===== src/rtl/ibus_dma_if.sv =====
// Memory-side and iobuf-side bus bundle for ibus_dma.
// The master modport is the DMA engine; slave is the memory/iobuf side.
interface ibus_dma_if;
  logic        mem_req;
  logic        mem_we;
  logic [15:0] mem_adr;
  logic [15:0] mem_wdata;
  logic        mem_gnt;
  logic [15:0] mem_rdata;
  logic        ren;
  logic [15:0] ibus_radr;
  logic [15:0] ibus_rdata;
  logic        wen;
  logic [15:0] ibus_wadr;
  logic [15:0] ibus_wdata;

  modport master (
    output mem_req, mem_we, mem_adr, mem_wdata, ren, ibus_radr, wen, ibus_wadr, ibus_wdata,
    input  mem_gnt, mem_rdata, ibus_rdata
  );

  modport slave (
    input  mem_req, mem_we, mem_adr, mem_wdata, ren, ibus_radr, wen, ibus_wadr, ibus_wdata,
    output mem_gnt, mem_rdata, ibus_rdata
  );
endinterface


===== src/rtl/ibus_dma.sv =====
// Block copy engine between CPU data memory and the systolic iobuf bus,
// with optional auto-start write after a memory->iobuf load.
module ibus_dma #(
  parameter int          LEN_W     = 10,
  parameter logic [15:0] START_ADR = 16'hFFF0
) (
  input  logic             clk,
  input  logic             rst,
  input  logic             csr_we,
  input  logic [2:0]       csr_adr,
  input  logic [15:0]      csr_wdata,
  output logic [15:0]      csr_rdata,
  ibus_dma_if.master       bus,
  output logic             irq
);

  typedef enum logic [2:0] {IDLE, RD, RWAIT, WR, KICK, DONE} state_t;

  state_t           state;
  logic [15:0]      src_q, dst_q;
  logic [LEN_W-1:0] len_q;
  logic             dir_q, auto_q;
  logic [15:0]      cur_src, cur_dst;
  logic [LEN_W-1:0] cur_cnt;
  logic             cur_dir, cur_auto;
  logic             done_q;

  logic        busy, csr_wr, go;
  logic [15:0] nxt_src, nxt_dst;

  assign busy    = (state != IDLE);
  assign csr_wr  = csr_we && !busy;
  assign go      = csr_wr && (csr_adr == 3'd3) && csr_wdata[0];
  assign nxt_src = cur_src + 16'd1;
  assign nxt_dst = cur_dst + 16'd1;
  assign irq     = done_q;

  // Programming registers; frozen while a transfer is in flight.
  always_ff @(posedge clk or posedge rst) begin
    if (rst) begin
      src_q  <= '0;
      dst_q  <= '0;
      len_q  <= '0;
      dir_q  <= 1'b0;
      auto_q <= 1'b0;
    end else if (csr_wr) begin
      case (csr_adr)
        3'd0: src_q <= csr_wdata;
        3'd1: dst_q <= csr_wdata;
        3'd2: len_q <= csr_wdata[LEN_W-1:0];
        3'd3: begin
          dir_q  <= csr_wdata[1];
          auto_q <= csr_wdata[2];
        end
        default: ;
      endcase
    end
  end

  always_comb begin
    csr_rdata = '0;
    case (csr_adr)
      3'd0: csr_rdata = src_q;
      3'd1: csr_rdata = dst_q;
      3'd2: csr_rdata[LEN_W-1:0] = len_q;
      3'd3: csr_rdata[2:1] = {auto_q, dir_q};
      3'd4: begin
        csr_rdata[0]          = busy;
        csr_rdata[1]          = done_q;
        csr_rdata[6 +: LEN_W] = cur_cnt;
      end
      default: ;
    endcase
  end

  // Transfer FSM. Bus outputs are registered and set on entry to the state
  // that owns them, so each strobe lines up exactly with its state.
  always_ff @(posedge clk or posedge rst) begin
    if (rst) begin
      state          <= IDLE;
      cur_src        <= '0;
      cur_dst        <= '0;
      cur_cnt        <= '0;
      cur_dir        <= 1'b0;
      cur_auto       <= 1'b0;
      done_q         <= 1'b0;
      bus.mem_req    <= 1'b0;
      bus.mem_we     <= 1'b0;
      bus.mem_adr    <= '0;
      bus.mem_wdata  <= '0;
      bus.ren        <= 1'b0;
      bus.ibus_radr  <= '0;
      bus.wen        <= 1'b0;
      bus.ibus_wadr  <= '0;
      bus.ibus_wdata <= '0;
    end else begin
      if (csr_we && (csr_adr == 3'd4) && csr_wdata[1]) done_q <= 1'b0;
      case (state)
        IDLE: if (go) begin
          done_q   <= 1'b0;
          cur_src  <= src_q;
          cur_dst  <= dst_q;
          cur_cnt  <= len_q;
          cur_dir  <= csr_wdata[1];
          cur_auto <= csr_wdata[2];
          if (len_q == '0) begin
            state <= DONE;
          end else begin
            state <= RD;
            if (csr_wdata[1]) begin
              bus.ren       <= 1'b1;
              bus.ibus_radr <= src_q;
            end else begin
              bus.mem_req <= 1'b1;
              bus.mem_we  <= 1'b0;
              bus.mem_adr <= src_q;
            end
          end
        end
        RD: begin
          if (cur_dir) begin
            bus.ren <= 1'b0;
            state   <= RWAIT;
          end else if (bus.mem_gnt) begin
            bus.mem_req <= 1'b0;
            state       <= RWAIT;
          end
        end
        RWAIT: begin
          state <= WR;
          if (cur_dir) begin
            bus.mem_req   <= 1'b1;
            bus.mem_we    <= 1'b1;
            bus.mem_adr   <= cur_dst;
            bus.mem_wdata <= bus.ibus_rdata;
          end else begin
            bus.wen        <= 1'b1;
            bus.ibus_wadr  <= cur_dst;
            bus.ibus_wdata <= bus.mem_rdata;
          end
        end
        WR: if (!cur_dir || bus.mem_gnt) begin
          bus.wen     <= 1'b0;
          bus.mem_req <= 1'b0;
          bus.mem_we  <= 1'b0;
          cur_src     <= nxt_src;
          cur_dst     <= nxt_dst;
          cur_cnt     <= cur_cnt - LEN_W'(1);
          if (cur_cnt == LEN_W'(1)) begin
            if (!cur_dir && cur_auto) begin
              state          <= KICK;
              bus.wen        <= 1'b1;
              bus.ibus_wadr  <= START_ADR;
              bus.ibus_wdata <= 16'h0001;
            end else begin
              state <= DONE;
            end
          end else begin
            state <= RD;
            if (cur_dir) begin
              bus.ren       <= 1'b1;
              bus.ibus_radr <= nxt_src;
            end else begin
              bus.mem_req <= 1'b1;
              bus.mem_adr <= nxt_src;
            end
          end
        end
        KICK: begin
          bus.wen <= 1'b0;
          state   <= DONE;
        end
        DONE: begin
          done_q <= 1'b1;  // after the W1C above, so a same-cycle clear loses
          state  <= IDLE;
        end
        default: state <= IDLE;
      endcase
    end
  end

endmodule


===== src/flat_wrapper.sv =====
// flat-port wrapper written by rule: the top's interface ports become plain ports
module ibus_dma_flat 
#(
  parameter int          LEN_W     = 10,
  parameter logic [15:0] START_ADR = 16'hFFF0
)
  (clk, rst, csr_we, csr_adr, csr_wdata, csr_rdata, irq, bus_mem_req, bus_mem_we, bus_mem_adr, bus_mem_wdata, bus_ren, bus_ibus_radr, bus_wen, bus_ibus_wadr, bus_ibus_wdata, bus_mem_gnt, bus_mem_rdata, bus_ibus_rdata);
  ibus_dma_if bus_i ();
  input  logic clk;
  input  logic rst;
  input  logic csr_we;
  input  logic [2:0] csr_adr;
  input  logic [15:0] csr_wdata;
  output logic [15:0] csr_rdata;
  output logic irq;
  output wire logic [$bits(bus_i.mem_req)-1:0] bus_mem_req;
  output wire logic [$bits(bus_i.mem_we)-1:0] bus_mem_we;
  output wire logic [$bits(bus_i.mem_adr)-1:0] bus_mem_adr;
  output wire logic [$bits(bus_i.mem_wdata)-1:0] bus_mem_wdata;
  output wire logic [$bits(bus_i.ren)-1:0] bus_ren;
  output wire logic [$bits(bus_i.ibus_radr)-1:0] bus_ibus_radr;
  output wire logic [$bits(bus_i.wen)-1:0] bus_wen;
  output wire logic [$bits(bus_i.ibus_wadr)-1:0] bus_ibus_wadr;
  output wire logic [$bits(bus_i.ibus_wdata)-1:0] bus_ibus_wdata;
  input wire logic [$bits(bus_i.mem_gnt)-1:0] bus_mem_gnt;
  input wire logic [$bits(bus_i.mem_rdata)-1:0] bus_mem_rdata;
  input wire logic [$bits(bus_i.ibus_rdata)-1:0] bus_ibus_rdata;
  assign bus_mem_req = bus_i.mem_req;
  assign bus_mem_we = bus_i.mem_we;
  assign bus_mem_adr = bus_i.mem_adr;
  assign bus_mem_wdata = bus_i.mem_wdata;
  assign bus_ren = bus_i.ren;
  assign bus_ibus_radr = bus_i.ibus_radr;
  assign bus_wen = bus_i.wen;
  assign bus_ibus_wadr = bus_i.ibus_wadr;
  assign bus_ibus_wdata = bus_i.ibus_wdata;
  assign bus_i.mem_gnt = bus_mem_gnt;
  assign bus_i.mem_rdata = bus_mem_rdata;
  assign bus_i.ibus_rdata = bus_ibus_rdata;
  ibus_dma #(.LEN_W(LEN_W), .START_ADR(START_ADR)) u_core (.clk(clk), .rst(rst), .csr_we(csr_we), .csr_adr(csr_adr), .csr_wdata(csr_wdata), .csr_rdata(csr_rdata), .bus(bus_i), .irq(irq));
endmodule

===== config.mk =====
export PLATFORM = ihp-sg13g2
export DESIGN_NAME = ibus_dma_flat
export DESIGN_NICKNAME = d
export VERILOG_FILES = /design/src/rtl/ibus_dma_if.sv /design/src/rtl/ibus_dma.sv /design/src/flat_wrapper.sv
export SDC_FILE = /design/constraint.sdc
export NUM_CORES = 1
export LEC_CHECK = 0
export CAP_MARGIN = 20
export CORE_UTILIZATION = 55
export CTS_BUF_LIST = sg13g2_buf_8
export DETAILED_ROUTE_END_ITERATION = 12
export DONT_BUFFER_PORTS = 1
export GPL_TIMING_DRIVEN = 0
export HOLD_SLACK_MARGIN = 0.15
export PLACE_DENSITY = 0.73
export SLEW_MARGIN = 10
export SYNTH_ARGS = -nofsm -noshare
export SYNTH_HDL_FRONTEND = slang
export SYNTH_SLANG_ARGS = --single-unit

===== constraint.sdc =====
create_clock -name clk -period 7.9 [get_ports clk]
set_input_delay 0.395 -clock clk [delete_from_list [all_inputs] [get_ports clk]]
set_output_delay 0.395 -clock clk [all_outputs]
set_load 0.1 [all_outputs]

==> flow_summary.yaml, run 1 <==
timing:
  slew_violations: 0
  rsz0062_at_grt: "no"
  hold_violations: 0
  finClkSkew_ns: 0.008962
  setup_violations: 0
  clock.fmax_mhz: 392.3
  finalCritPeriodShare_pct: 32.26
  drv_fanout: 1
  worstMarginPinSlew_ns: 1.086
  fin_crit_ns: 2.549
  max_slew_margin_pct: 56.67
  setup-tns-final_ns: 0
worst_setup_path:
  cp_num_buf_inv: 3
  endpoint: "csr_rdata[8]"
  end_kind: "output port"
  crit_slowest_cell: "o21ai_1"
  path_max_fanout: 8
  reg2reg_from: "u_core.state[1]"
  path_cells: "buf_4, buf_1, inv_1, nor2_1, a22oi_1, o21ai_1"
  r2r-end: "u_core.bus.ibus_wadr[7]"
  cp_top_family: "compound AO/OA/AOI/OAI gates"
  cp_slowest_stage_delay_ns: 0.85
  path_depth: 6
  worst_ep_arrival_time_ns: 2.15
  startpoint_type: "input pin"
  critPathLaunch: "csr_adr[0]"
  reg2reg_slack_ns: 5.78
  crit_required_ns: 7.51
  reg2reg_depth: 13
  critPathKind: "in -> out"
clocking:
  htreeDepth: 5
  root_buffer: "buf_8"
  cts_tree: "done"
  cts_buffers: 49
  postCtsResizedCells: 0
  clockBufferDepth: 3
  cts_setup_buffers: 0
  clkSinkCount: 176
  cts-hold-fix-buffers: 0
  clk_latency_ns: 0.31
  path_clk_slew_ns: 0.03
cells_and_area:
  antennaDiodeCount: 0
  drive_above_1_share_pct: 8.999
  nets: 1130
  fill_cells: 1526
  area_growth_syn_to_layout_pct: 11.08
routing:
  drc: 0
  ant_nets: 0
  vias: 7902
  viasPerCell: 7.256
  wl_per_cell_um: 37.88
  first_pass_iters: 5
  wirelength_um: 41250
  drtIter0Drc: 648
pwr:
  total_power_mw: 4.673
  vdd_drop_max_v: 0.005805
  powerDensity_nw_per_um2: 248.8
  p_leak_nw: 845.8
place:
  place_congestion: 0.5691
  hpwlAfterDp_um: 32540
  port_buffers: 0
synth:
  yosys.area.top_type: "dfrbpq_1"
  yosysWarnings: 1
  ys_top_cells_by_area: "dfrbpq_1 (51%), mux2_1 (14%), o21ai_1 (5.3%)"
  ys_seq_elements: 176
  yosysSeqAreaShare_pct: 50.99
  synth_area_per_cell_um2: 18.05
  synth_top_cell_area_share_pct: 50.99
  netlist_top_cells_count: "dfrbpq_1 (176), mux2_1 (132), o21ai_1 (99)"
  synth.cell_area_um2: 16910
  yosys.cell_types.count: 34
  syn_nets: 992
  synth_ff_type: "dfrbpq_1"
  synth.most_common_cell: "dfrbpq_1"
  syn-instance-count: 937
die:
  coreArea_um2: 30380
  nWellTaps: 0
  die_w_um: 210.3
  chipHeight_um: 210.3
  io_pins: 156
  start_util_pct: 55.66
  design.die.area_um2: 44250
  fp-row-count: 46
min_path:
  hold_path_depth: 1
  min_path_type: "in -> reg"
grt:
  grt_max_degree: 17
  grt_pass1_vias: 7917
  overflow: 0
  antenna_found_initial: 0
  track_usage_pct: 12.25
  grt_pass1_wl_um: 60840
status:
  violations: "fanout limit"
  outcome: "finished with violations"
run:
  drv_cap: 0
-- cells in the final DEF (no fill, tap or decap), types with 7 or more instances in the layout --
cell type / n
dfrbpq_1: 176
mux2_1: 132
buf_1: 131
o21ai_1: 99
inv_1: 62
a21oi_1: 61
nand2_1: 54
buf_8: 53
nor2_1: 47
a22oi_1: 45
buf_2: 35
and2_1: 32
nand3_1: 26
nor4_1: 24
a21o_1: 17
nand2b_1: 12
nand4_1: 12
xnor2_1: 10
nor3_1: 9
or2_1: 8
and3_1: 8
a221oi_1: 7
-- per-stage QoR --
step / hold slack [ns] / utilization, % / worst slack (ns) / instance area, µm² / cells
final: 0.2093 / 61.83 / 5.351 / 18780 / 1089
after global routing: 0.1816 / 61.83 / 5.264 / 18780 / 1089
after CTS: 0.1937 / 61.83 / 5.379 / 18780 / 1089
after detailed placement: 0.3080 / 57.74 / 5.400 / 17540 / 1024
after global placement: 0.3059 / 55.66 / 3.176 / 16910 / 937
after floorplan: 0.2789 / - / 4.307 / 16910 / 937
-- worst reg2reg max path, stage by stage, from the launching register on --
cell and delay, ns:
dfrbpq_1 0.16, buf_2 0.10, buf_2 0.10, buf_1 0.14, nand3b_1 0.07, buf_1 0.11
buf_2 0.11, buf_1 0.20, buf_2 0.15, buf_1 0.20, buf_2 0.15, buf_1 0.23
nand2_1 0.14, mux2_1 0.14
-- layer usage --
layer / wire length [µm] / track usage [%] / vias to the layer above
Metal5: 20 / 0 / -
Metal4: 2950 / 0.8406 / 4
Metal3: 19900 / 20.59 / 395
Metal2: 18370 / 28.43 / 3748
Metal1: - / - / 3755
-- worst min path at each step --
stage / start / end / slack [ns]
finish: csr_wdata[15] / u_core.dst_q[15] / 0.21
global route: csr_wdata[4] / u_core.len_q[4] / 0.18
CTS: csr_wdata[15] / u_core.dst_q[15] / 0.19
detailed placement: u_core.cur_cnt[6] / u_core.cur_cnt[6] / 0.31
global placement: u_core.cur_src[15] / u_core.cur_src[15] / 0.31
floorplan: u_core.cur_dst[2] / u_core.cur_dst[2] / 0.28
-- power by group --
group          internal [mW]  switching, mW
registers               1.75          0.877
clock network          0.460          0.272
logic                  0.566          0.743
-- kinds of logic after synthesis --
family / synth area share [%]
xor+xnor: 1.116
flops: 50.99
simple gates: 13.55
compound gates: 13.35
buf+inv: 6.599
mux: 14.39
-- area by class of cell --
type | instances | area [µm²] | share of cell area (%)
Multi-Input combinational cell | 627 | 7172 | 38.18
Buffer | 88 | 865.5 | 4.607
Clock buffer | 49 | 1156 | 6.153
Sequential cell | 176 | 8622 | 45.90
Timing Repair Buffer | 87 | 631.4 | 3.361
Inverter | 46 | 250.4 | 1.333
Clock inverter | 16 | 87.09 | 0.4636
-- state kept, by name (all words and copies together), names as in the netlist, 10 cells and up --
register / flops
u_core.cur_src: 16
u_core.cur_cnt: 10
u_core.bus.ibus_wdata: 16
u_core.bus.ibus_radr: 16
u_core.len_q: 10
u_core.bus.mem_adr: 16
u_core.bus.mem_wdata: 16
u_core.dst_q: 16
u_core.cur_dst: 16
u_core.src_q: 16
u_core.bus.ibus_wadr: 16
No activity file was read; power rests on OpenSTA's default activity.
==> inputs of run 2 (changes only) <==
- clock period: 7.9 -> 2.7 ns (I/O delays scaled with it)
==> flow_summary.yaml, run 2 (synthesis results as in run 1) <==
worst_setup_path:
  cp_slowest_stage_delay_ns: 0.23
  startpoint_type: "flip-flop"
  cp_top_family: "buffers and inverters"
  end_kind: "flip-flop"
  cp_num_buf_inv: 10
  path_max_fanout: 8
  path_cells: "buf_2, buf_2, buf_1, nand3b_1, buf_1, buf_2, buf_1, buf_2, buf_1, buf_2, buf_1, o21ai_1, mux2_1"
  crit_slowest_cell: "buf_1"
  crit_required_ns: 2.88
  worst_ep_arrival_time_ns: 2.35
  critPathKind: "reg -> reg"
pwr:
  vdd_drop_max_v: 0.01600
  total_power_mw: 13.74
  powerDensity_nw_per_um2: 699.2
  p_leak_nw: 817.4
clocking:
  clkSinkCount: 176
  clockBufferDepth: 3
  clk_latency_ns: 0.32
  root_buffer: "buf_8"
  cts_buffers: 49
  htreeDepth: 5
  cts_tree: "done"
  path_clk_slew_ns: 0.03
grt:
  grt_pass1_wl_um: 62570
  antenna_found_initial: 0
  grt_pass1_vias: 8172
  grt_max_degree: 17
  track_usage_pct: 12.58
  overflow: 0
status:
  outcome: "finished with violations"
  violations: "fanout limit"
routing:
  first_pass_iters: 5
  drc: 0
  wirelength_um: 42600
  vias: 8275
  drtIter0Drc: 609
  ant_nets: 0
  viasPerCell: 7.240
  wl_metal4_um: 2918
  metal3_length_um: 20190
  wl_per_cell_um: 37.27
  wl_metal2_um: 19450
timing:
  drv_fanout: 1
  rsz0062_at_grt: "no"
  clock.fmax_mhz: 460.3
  max_slew_margin_pct: 57.00
  fin_crit_ns: 2.172
  worstMarginPinSlew_ns: 1.078
  finalCritPeriodShare_pct: 80.46
  finClkSkew_ns: 0.01213
  setup-tns-final_ns: 0
  hold_violations: 0
  fin_ws_ns: 0.5276
  setup_violations: 0
  slew_violations: 0
die:
  io_pins: 156
  coreArea_um2: 30380
  design.die.area_um2: 44250
  fp-row-count: 46
  die_w_um: 210.3
  start_util_pct: 55.66
  chipHeight_um: 210.3
  nWellTaps: 0
min_path:
  min_path_type: "in -> reg"
place:
  dpl-instance-area_um2: 17560
  place_ws_ns: 0.5711
  place_congestion: 0.5785
  hpwlAfterDp_um: 32730
  port_buffers: 0
cells_and_area:
  area_growth_syn_to_layout_pct: 16.20
  nets: 1184
  drive_above_1_share_pct: 8.661
  layout_common_cells: "dfrbpq_1 (176), buf_1 (133), mux2_1 (132)"
  finalInstanceArea_um2: 19650
  fin_util_pct: 64.68
  antennaDiodeCount: 0
  layout_commonest_cell: "dfrbpq_1"
run:
  drv_cap: 0
## run 2: cell count changes in the layout (fill, tap and decap cells not counted)
cell | before | now
inv_2 | 0 | 1
dlygate4sd3_1 | 0 | 52
buf_1 | 131 | 133
inv_1 | 62 | 61
## run 2: metrics by stage
step	hold slack (ns)	cells
finish	0.1851	1143
global route	0.1620	1143
CTS	0.1525	1141
detailed placement	0.2658	1026
global placement	0.2629	937
floorplan	0.2538	937
## run 2: tightest hold or removal path: cells and delay by family
family / cells / cell delay [ns]
simple gates: 2 / 0.18
mux: 1 / 0.12
## run 2: final timing paths
check,startpoint,end,slack (ns),cells past startpoint
max reg2reg,u_core.state[1],u_core.bus.mem_adr[7],0.53,13
min in group asynchronous,rst,u_core.cur_dst[15],0.50,3
min,csr_we,u_core.auto_q,0.19,3
max in group asynchronous,rst,u_core.bus.ibus_wadr[8],1.30,6
min reg2reg,u_core.auto_q,u_core.auto_q,0.32,1
max,u_core.state[1],u_core.bus.mem_adr[7],0.53,13
## run 2: what timing repair did
action	4_1_cts	5_1_grt
resized for setup	0	0
setup buffers	0	0
hold endpoints to repair	76	1
hold buffers	50	2
endpoints found under the setup margin	0	0
## run 2: layout make-up
type,count,area [µm²]
clock inverter,16,87.09
fill,1419,10730
clock buffer,49,1156
sequential,176,8622
timing repair buffer,141,1495
buffer,88,865.5
multi-input combinational,627,7172
inverter,46,252.2
## run 2: per-layer routing
metal	track usage, %	share of wire, %
Metal2	29.94	46
Metal3	20.76	47
Metal4	0.6404	6.8
Metal5	0	0.094
## run 2: power breakdown
part / internal [mW] / total (mW) / switching, mW
sequential: 5.13 / 7.71 / 2.57
clock: 1.35 / 2.14 / 0.797
combinational: 1.70 / 3.89 / 2.19
total: 8.18 / 13.7 / 5.56
==> inputs of run 3 (changes only) <==
- ABC_AREA: unset -> 1
- PLACE_DENSITY: 0.73 -> 0.77
- clock period: 2.7 -> 1.9 ns (I/O delays scaled with it)
==> flow_summary.yaml, run 3 <==
pwr:
  clockPowerShare_pct: 16.4
  switching_power_mw: 7.293
  combinationalPowerShare_pct: 23.6
  powerDensity_nw_per_um2: 1007
  power_frac_seq_pct: 60.0
  switching_share_pct: 39.79
  vdd_drop_max_v: 0.01130
  p_int_mw: 11.03
  p_leak_nw: 680.9
worst_setup_path:
  crit_slowest_cell: "dfrbpq_2"
  r2r-end: "u_core.cur_dst[15]"
  reg2reg_from: "u_core.state[1]"
  end_kind: "flip-flop"
  reg2reg_slack_ns: 0.08
  critPathKind: "reg -> reg"
  crit_required_ns: 2.09
  cp_top_family: "simple AND/OR/NAND/NOR gates"
  path_max_fanout: 8
  cp_num_buf_inv: 6
  cp_slowest_stage_delay_ns: 0.19
  startpoint_type: "flip-flop"
  path_cells: "nor2_2, nand2_2, inv_2, nand2_2, nor2b_2, nand2_2, nand2_1, inv_1, nor2_2, o21ai_1, buf_2, buf_4, buf_2, buf_2, a21oi_1, nand2_1, nand2_1"
  reg2reg_depth: 17
  worst_ep_arrival_time_ns: 2.01
synth:
  synth.most_common_cell: "dfrbpq_1"
  yosysSeqAreaShare_pct: 56.70
  synth_ff_type: "dfrbpq_1"
  yosys.cell_types.count: 26
  synth.cell_area_um2: 15210
  ys_top_cells_by_area: "dfrbpq_1 (57%), nand2_1 (7.2%), o21ai_1 (6.0%)"
  synth_xor_area_share_pct: 0
  synth-simple-area-share_pct: 15.40
  ys_seq_elements: 176
  synth-compound-area-share_pct: 15.51
  syn_nets: 982
  syn-instance-count: 927
  yosys.area.top_type: "dfrbpq_1"
  synth_area_per_cell_um2: 16.41
  synth_top_cell_area_share_pct: 56.70
  netlist_top_cells_count: "dfrbpq_1 (176), nand2_1 (151), inv_1 (133)"
  yosysWarnings: 1
  synthMuxAreaShare_pct: 5.011
  synth_comb_area_leader: "compound AO/OA/AOI/OAI gates"
clocking:
  clockBufferDepth: 3
  cts_buffers: 49
  cts_tree: "done"
  clk_latency_ns: 0.31
  root_buffer: "buf_8"
  htreeDepth: 5
  path_clk_slew_ns: 0.03
  clkSinkCount: 176
timing:
  fin_hold_ws_ns: 0.1898
  worstMarginPinSlew_ns: 1.205
  drv_fanout: 1
  slew_violations: 0
  max_slew_margin_pct: 51.94
  setup_violations: 0
  fin_ws_ns: 0.07786
  finClkSkew_ns: 0.008522
  fin_crit_ns: 1.822
  clock.fmax_mhz: 548.8
  hold_violations: 0
  finalCritPeriodShare_pct: 95.90
routing:
  wirelength_um: 37870
  metal3_length_um: 17260
  wl_metal2_um: 18070
  ant_nets: 0
  first_pass_iters: 5
  wl_metal4_um: 2418
  viasPerCell: 6.745
  drtIter0Drc: 642
  drc: 0
  wl_per_cell_um: 33.16
  vias: 7703
place:
  place_congestion: 0.5015
  port_buffers: 0
  place_ws_ns: -0.3301
  hpwlAfterDp_um: 29040
  dpl-instance-area_um2: 15760
die:
  nWellTaps: 0
  die_w_um: 201.3
  io_pins: 156
  coreArea_um2: 26920
  fp-row-count: 43
  start_util_pct: 56.50
  design.die.area_um2: 40520
  chipHeight_um: 201.3
status:
  outcome: "finished with violations"
  violations: "fanout limit"
cells_and_area:
  layout_common_cells: "dfrbpq_1 (173), nand2_1 (149), inv_1 (144)"
  drive_above_1_share_pct: 10.16
  area_growth_syn_to_layout_pct: 19.67
  fill_cells: 1219
  antennaDiodeCount: 0
  nets: 1183
  finalInstanceArea_um2: 18200
  layout_commonest_cell: "dfrbpq_1"
  fin_util_pct: 67.62
grt:
  grt_pass1_wl_um: 55400
  track_usage_pct: 12.34
  antenna_found_initial: 0
  overflow: 0
  grt_max_degree: 17
  grt_pass1_vias: 7390
min_path:
  min_path_type: "in -> async"
run:
  drv_cap: 0
-- run 3: cell count changes after synthesis, sizes merged, moves of 8 or more --
cell	previous run	this run
buf	88	48
nor2	47	56
a21o	17	25
nand2b	12	4
inv	46	135
nor4	27	5
and2	32	0
nand4	12	3
or2	8	0
nand2	54	157
a22oi	45	35
mux2	132	42
nand3	26	46
xnor2	10	0
-- run 3: cell type report --
type / count / area, µm² / area share (%)
plain buffers: 48 / 393.7 / 2.163
clock buffers: 49 / 1156 / 6.350
clock inverters: 16 / 87.09 / 0.4785
inverters: 135 / 751.2 / 4.127
multi-input cells: 568 / 5496 / 30.20
flip-flops and latches: 176 / 8627 / 47.40
repair buffers: 150 / 1689 / 9.281
-- run 3: metrics by stage --
stage,std cells,total power [mW],TNS (ns)
after floorplan,927,13.51,0
after global placement,927,14.68,-78.92
after detailed placement,1003,14.97,-9.969
after CTS,1131,18.13,0
after global routing,1142,19.05,-0.05155
final,1142,18.33,0
-- run 3: kinds of logic (layout without fill, tap and decap cells) --
family                 count (synthesis)  count (layout)
buffers and inverters                183             398
AOI/OAI and AO/OA                    236             236
and+or+nand+nor                      290             290
muxes                                 42              42
DFF                                  176             176
-- run 3: worst max path at each step --
stage / from / end / depth (start not counted)
3_3_place_gp: rst / u_core.bus.mem_wdata[11] / 1
4_1_cts: u_core.state[1] / u_core.cur_dst[8] / 11
6_report: u_core.state[1] / u_core.cur_dst[15] / 17
5_1_grt: u_core.state[1] / u_core.bus.mem_adr[8] / 16
3_5_place_dp: u_core.state[1] / u_core.bus.mem_adr[8] / 13
2_1_floorplan: rst / u_core.auto_q / 1
-- run 3: routing by layer --
layer,track usage [%],share of wire [%],vias up
Metal1,-,-,3655
Metal2,30.13,48,3651
Metal3,20.01,46,382
Metal4,0.2316,6.4,15
Metal5,0,0.30,-
-- run 3: timing repair --
action,CTS,global route
gates resized for setup,13,29
hold buffers,57,0
setup endpoints to repair,68,93
setup buffers,6,10
pin swaps,5,9
endpoints found under the hold margin,84,0
-- run 3: power groups by stage --
stage / Combinational [mW] / Clock (mW) / Sequential (mW)
final: 4.32 / 3.01 / 11.0
after global routing: 4.71 / 3.18 / 11.2
after CTS: 4.11 / 3.01 / 11.0
after detailed placement: 3.93 / 0 / 11.0
after global placement: 3.63 / 0 / 11.0
after floorplan: 2.86 / 0 / 10.7
